[src/rtl/regfile_sb.sv]
// rtl/regfile_sb.sv - register file with per-register busy scoreboard, write bypass and bulk clear
module regfile_sb #(
  parameter int DATA_W = 32,
  parameter int NREGS  = 32,
  parameter int NRD    = 2,
  parameter int BYPASS = 1,
  localparam int ADDR_W = $clog2(NREGS)
) (
  input  logic                  clk,
  input  logic                  rst,
  input  logic [NRD*ADDR_W-1:0] rd_addr,
  output logic [NRD*DATA_W-1:0] rd_data,
  output logic [NRD-1:0]        rd_busy,
  input  logic                  wr_en,
  input  logic [ADDR_W-1:0]     wr_addr,
  input  logic [DATA_W-1:0]     wr_data,
  input  logic                  iss_valid,
  input  logic [ADDR_W-1:0]     iss_dst,
  output logic                  iss_ready,
  output logic                  stall,
  input  logic                  clr_req,
  output logic                  clr_active,
  output logic                  clr_done
);

  typedef enum logic {S_IDLE, S_CLEAR} state_t;

  localparam logic [ADDR_W-1:0] LAST_IDX = ADDR_W'(NREGS - 1);

  state_t              state, state_next;
  logic [ADDR_W-1:0]   clr_idx, idx_next;
  logic                done_q, done_next;
  logic [DATA_W-1:0]   regs [NREGS];
  logic [NREGS-1:0]    busy;
  logic                idle;

  assign idle       = (state == S_IDLE);
  assign clr_active = (state == S_CLEAR);
  assign clr_done   = done_q;

  // Forwarding is suppressed during a clear so reads always reflect storage.
  for (genvar k = 0; k < NRD; k++) begin : g_rd
    logic [ADDR_W-1:0] a;
    logic              hit;
    assign a   = rd_addr[k*ADDR_W +: ADDR_W];
    assign hit = (BYPASS != 0) && idle && wr_en && (wr_addr == a) && (a != '0);
    assign rd_data[k*DATA_W +: DATA_W] = hit ? wr_data : ((a == '0) ? '0 : regs[a]);
    assign rd_busy[k] = busy[a] && !hit;
  end

  assign stall     = (|rd_busy) || clr_active;
  assign iss_ready = idle && ((iss_dst == '0) || !busy[iss_dst] ||
                              (wr_en && (wr_addr == iss_dst)));

  always_comb begin
    state_next = state;
    idx_next   = clr_idx;
    done_next  = 1'b0;
    case (state)
      S_IDLE: begin
        if (clr_req) begin
          state_next = S_CLEAR;
          idx_next   = ADDR_W'(1);
        end
      end
      S_CLEAR: begin
        idx_next = clr_idx + ADDR_W'(1);
        if (clr_idx == LAST_IDX) begin
          state_next = S_IDLE;
          idx_next   = '0;
          done_next  = 1'b1;
        end
      end
      default: state_next = S_IDLE;
    endcase
  end

  always_ff @(posedge clk) begin
    if (rst) begin
      for (int i = 0; i < NREGS; i++) regs[i] <= '0;
      busy    <= '0;
      clr_idx <= '0;
      state   <= S_IDLE;
      done_q  <= 1'b0;
    end else begin
      state   <= state_next;
      clr_idx <= idx_next;
      done_q  <= done_next;
      if (clr_active) begin
        regs[clr_idx] <= '0;
        busy[clr_idx] <= 1'b0;
      end else begin
        if (wr_en && (wr_addr != '0)) begin
          regs[wr_addr] <= wr_data;
          busy[wr_addr] <= 1'b0;
        end
        // Issued later in program order than the writeback, so the claim wins.
        if (iss_valid && iss_ready && (iss_dst != '0)) busy[iss_dst] <= 1'b1;
      end
    end
  end

endmodule

[config.mk]
export PLATFORM = asap7
export DESIGN_NAME = regfile_sb
export DESIGN_NICKNAME = d
export VERILOG_FILES = /design/src/rtl/regfile_sb.sv
export SDC_FILE = /design/constraint.sdc
export NUM_CORES = 2
export LEC_CHECK = 0
export ABC_CLOCK_PERIOD_IN_PS = 495
export BUFFER_PORTS_ARGS = -buffer_cell BUFx2_ASAP7_75t_R
export CORE_ASPECT_RATIO = 0.5
export CORE_MARGIN = 1
export CORE_UTILIZATION = 51
export CORNER = BC
export DETAILED_ROUTE_END_ITERATION = 16
export HOLD_SLACK_MARGIN = 6.0
export MAX_ROUTING_LAYER = M5
export PLACE_DENSITY = 0.67
export SLEW_MARGIN = 15
export SYNTH_ARGS = -nofsm -noshare
export SYNTH_HDL_FRONTEND = slang
export SYNTH_SLANG_ARGS = --single-unit
[constraint.sdc]
# times in ps, capacitances in fF
create_clock -name clk -period 495 [get_ports clk]
set_input_delay 99 -clock clk [delete_from_list [all_inputs] [get_ports clk]]
set_output_delay 99 -clock clk [all_outputs]
set_load 0.5 [all_outputs]
==> impl_summary.txt <==
----------------------------------------------------
[Yosys]
  Yosys warning count ... 1
  Count of unique library cells instantiated by Yosys ... 39
  Post-synthesis instance area ... roughly 960 um2
  Count of mapped cells out of synthesis ... about 8000
  Mean instance size in the synthesized netlist ... ~0.12 um2
  Share of the synthesized area in the top cell type ... 0.322
  Library cell with the largest summed area after synthesis ... DFFHQNx1_ASAP7_75t_R
  Sequential fraction of the synthesis area ... 0.322
  Mapped Nets ... 8146
  Area contributors post-synth ... DFFHQNx1_ASAP7_75t_R, OAI21x1_ASAP7_75t_R, OA211x2_ASAP7_75t_R, OR3x1_ASAP7_75t_R, NAND2x1_ASAP7_75t_R
  Seq cells post-synth ... 1063

[Routing]
  Pre-Repair DR Iteration Count ... 5
  WL M3 ... ~14 mm
  Count of antenna-violating nets left after detailed routing ... 0
  Highest metal layer with signal wires ... M5
  Via count ... around 82000
  Final routed wirelength across all metal layers ... 32.2 mm
  Wirelength per Cell ... 3.98 um
  WL M2 ... 11.5 mm
  # DRC ... 0
  Vias/cell ... 10.1
  Number of violations reported at the end of detailed-routing iteration 0 ... between 2000 and 3000
  Total length of routed M4 wires ... ~6.4 mm

[Worst setup path]
  Setup crit end kind ... output port
  Gate family responsible for the most delay along the worst path ... compound AO/OA/AOI/OAI gates
  CP required ... 396 ps
  Critical path launch point type ... input pin
  Critical-path maximum fanout ... between 100 and 150
  WP buf/inv ... 4
  Worst setup path category ... input pin to output port
  Crit-path max cell delay ... 78 ps
  Cell at the slowest stage of the critical path ... OA211x2_ASAP7_75t_R
  Cell-by-cell trace of the critical path ... BUFx8 -> BUFx24 -> BUFx24 -> OA211x2 -> OA33x2 -> AND3x1 -> OA21x2 -> AO21x1 -> BUFx2
  Arrival @ worst endpoint ... 431 ps
  Cell occurring most often along the worst timing path ... BUFx24_ASAP7_75t_R

[Flow run]
  Number of max-capacitance violations reported ... 0

[Timing]
  Setup Total Neg Slack ... -154 ps
  Setup ws final ... -34.9 ps
  Final number of max-transition violations ... 0
  Final Setup Violations ... 12
  Setup repair after global routing missed its margin ... false
  Clock skew after layout ... approximately 11 ps
  Transition time at the pin with the least slew margin ... 302 ps
  Shortest period the worst path allows ... ~530 ps
  Headroom to the max-slew limit ... 0.0566
  Count of final hold-check violations ... 0
  Period utilisation layout ... 1.07
  Fmax ... 1890 MHz

[Clock tree]
  CTS tree ... done
  Clock insertion delay at the later pin of the skew report ... 81 ps
  Cts bufs inserted ... 51
  Buffer cell driving the clock tree root ... BUFx16f_ASAP7_75t_R
  Hold buffers post-CTS ... 0
  CTS max path bufs ... 3
  Clk pin slew, worst setup/hold paths ... 14 ps
  Maximum level of the CTS H-tree ... 2
  Num Clock Sinks ... about 1100

[Pwr]
  Peak supply drop ... 3.72 mV
  Internal power ... roughly 5.3 mW
  Share of power burned in registers ... 0.449
  Switching Power ... 1.96 mW
  Share of total power in combinational logic ... 0.170
  Total power divided by cell area ... 7400 mW/mm2
  Static leakage ... 660 nW
  Part of the power in the clock network ... 0.380
  Switching part of the total power ... 0.270

[Global route]
  Largest net degree at the start of global routing ... 160
  Vias in the first global route ... 65831
  GR Overflow Total ... 0
  Overall track demand over capacity in global routing ... 0.231
  First-pass GRT wire length ... approximately 45 mm

[Finish]
  Proportion of layout cells with a drive suffix above 1 ... 0.269
  Total area of multi-input combinational cells ... roughly 560 um2
  Count of antenna diodes in the layout ... 0
  Number of nets in the final layout ... 7774
  Footprint of the flip-flops and latches ... a little over 300 um2
  Filler cell count in the final layout ... 9915
  Layout-stage area growth over the synthesis result ... 1.86%

[Status]
  Outcome ... finished with violations
  Failing checks ... setup timing

[Placement]
  DPL Wire Length ... 20.4 mm
  Routability congestion estimate from global placement ... around 0.73
  Minimum setup slack after placement ... 20.7 ps
  Count of buffers from port buffering ... 126

[Floorplan]
  Core Footprint ... 0.00187 mm2
  Full die area ... 0.00208 mm2
  Vert. Die Dim ... 32.7 um
  Boundary pin count ... 127
  Effective utilization at floorplan ... 0.514
  Chip width ... 63.5 um
  Number of rows in the core area ... 113

[Min path]
  Path class of the lowest-slack min-delay path ... flip-flop to flip-flop

----------------------------------------------------
==> cells in the final DEF, fill, tap and decap left out, types with 4 or more instances in the layout <==
master / instances
DFFHQNx1_ASAP7_75t_R: 1063
OR4x1_ASAP7_75t_R: 10
AND3x2_ASAP7_75t_R: 9
BUFx4f_ASAP7_75t_R: 8
AOI211x1_ASAP7_75t_R: 22
BUFx16f_ASAP7_75t_R: 7
BUFx6f_ASAP7_75t_R: 131
OR3x1_ASAP7_75t_R: 1274
NOR2x2_ASAP7_75t_R: 34
INVx5_ASAP7_75t_R: 4
INVx1_ASAP7_75t_R: 575
OR2x2_ASAP7_75t_R: 26
INVx3_ASAP7_75t_R: 11
AND2x2_ASAP7_75t_R: 92
AND3x1_ASAP7_75t_R: 94
OA21x2_ASAP7_75t_R: 330
BUFx3_ASAP7_75t_R: 217
OR5x1_ASAP7_75t_R: 7
NAND2x1_ASAP7_75t_R: 1114
AO221x1_ASAP7_75t_R: 29
NAND2x2_ASAP7_75t_R: 9
AND2x4_ASAP7_75t_R: 10
AO22x1_ASAP7_75t_R: 6
OA211x2_ASAP7_75t_R: 970
OAI21x1_ASAP7_75t_R: 1006
AO32x1_ASAP7_75t_R: 48
NOR2x1_ASAP7_75t_R: 17
AOI21x1_ASAP7_75t_R: 29
BUFx2_ASAP7_75t_R: 127
BUFx24_ASAP7_75t_R: 52
AO21x1_ASAP7_75t_R: 350
AND4x1_ASAP7_75t_R: 16
XNOR2x2_ASAP7_75t_R: 8
OA33x2_ASAP7_75t_R: 18
==> repair_timing <==
item	CTS	global route
resized for setup	0	2
setup buffers	0	2
setup endpoints to repair	0	9
==> flip-flops by register name (all words and copies together), names as in the netlist <==
name and count:
busy 32, clr_done 1, clr_idx 5, regs 1024
clr_active 1
==> cell families after synthesis <==
group	synth area share
xor gates and xnor gates	0.00133
and+or+nand+nor	0.250
DFF	0.322
buffers and inverters	0.0974
AOI/OAI and AO/OA	0.329
==> routing by layer <==
| metal | vias to the layer above | GRT usage |
|---|---|---|
| M7 | - | - |
| M6 | 0 | - |
| M5 | 0 | 0.0161 |
| M4 | 501 | 0.0739 |
| M3 | 8087 | 0.320 |
| M2 | 45450 | 0.460 |
| M1 | 27575 | - |
==> worst paths after layout <==
check	start	endpoint	slack [ps]	depth (start not counted)
worst max-delay path	rd_addr[0]	rd_data[29]	-35	9
worst min-delay path	busy[0]	busy[0]	37	1
worst max register to register	clr_active	regs[1][25]	120	7
worst min register to register	busy[0]	busy[0]	37	1
==> metrics by stage <==
| step | cells | instance area, um2 | power, mW | hold slack, ps | utilization |
|---|---|---|---|---|---|
| final | 8093 | 981 | 7.26 | 36.9 | 0.524 |
| after global routing | 8093 | 981 | 7.35 | 35.5 | 0.524 |
| after CTS | 8088 | 980 | 7.21 | 27.5 | 0.523 |
| after detailed placement | 8000 | 954 | 4.57 | 37.3 | 0.509 |
| after global placement | 8000 | 954 | 4.57 | 36.7 | 0.509 |
| after floorplan | 8089 | 964 | 4.33 | 35.6 | - |
==> Yosys cell counts <==
master,number
AND2x2_ASAP7_75t_R,92
AND2x4_ASAP7_75t_R,10
AND3x1_ASAP7_75t_R,94
AND3x2_ASAP7_75t_R,9
AND4x1_ASAP7_75t_R,16
AND5x1_ASAP7_75t_R,1
AO21x1_ASAP7_75t_R,351
AO221x1_ASAP7_75t_R,29
AO222x2_ASAP7_75t_R,3
AO22x1_ASAP7_75t_R,6
AO32x1_ASAP7_75t_R,48
AO32x2_ASAP7_75t_R,1
AOI211x1_ASAP7_75t_R,22
AOI21x1_ASAP7_75t_R,29
AOI221x1_ASAP7_75t_R,1
AOI22x1_ASAP7_75t_R,3
BUFx12f_ASAP7_75t_R,3
BUFx2_ASAP7_75t_R,768
BUFx3_ASAP7_75t_R,126
BUFx4f_ASAP7_75t_R,3
BUFx6f_ASAP7_75t_R,2
DFFHQNx1_ASAP7_75t_R,1063
INVx1_ASAP7_75t_R,582
NAND2x1_ASAP7_75t_R,1115
NAND2x2_ASAP7_75t_R,8
NAND3x1_ASAP7_75t_R,1
NOR2x1_ASAP7_75t_R,17
NOR2x2_ASAP7_75t_R,34
OA211x2_ASAP7_75t_R,970
OA21x2_ASAP7_75t_R,330
OA222x2_ASAP7_75t_R,2
OA33x2_ASAP7_75t_R,18
OAI21x1_ASAP7_75t_R,1006
OAI22x1_ASAP7_75t_R,1
OR2x2_ASAP7_75t_R,26
OR3x1_ASAP7_75t_R,1274
OR4x1_ASAP7_75t_R,10
OR5x1_ASAP7_75t_R,7
XNOR2x2_ASAP7_75t_R,8
==> final cells by class <==
| class | instances | area share |
|---|---|---|
| timing repair buffer | 477 | 0.0505 |
| tap | 341 | 0.0101 |
| clock inverter | 15 | 0.00143 |
| sequential | 1063 | 0.316 |
| multi-input combinational | 5542 | 0.570 |
| clock buffer | 73 | 0.0257 |
| inverter | 582 | 0.0261 |
==> power groups by stage <==
stage | Combinational (mW) | Sequential, mW | Clock [mW]
4_1_cts | 1.20 | 3.27 | 2.74
5_1_grt | 1.26 | 3.26 | 2.83
2_1_floorplan | 0.958 | 3.38 | 0
3_3_place_gp | 1.19 | 3.38 | 0
3_5_place_dp | 1.19 | 3.38 | 0
6_report | 1.24 | 3.26 | 2.76
Power figures use the tool's default switching activity.
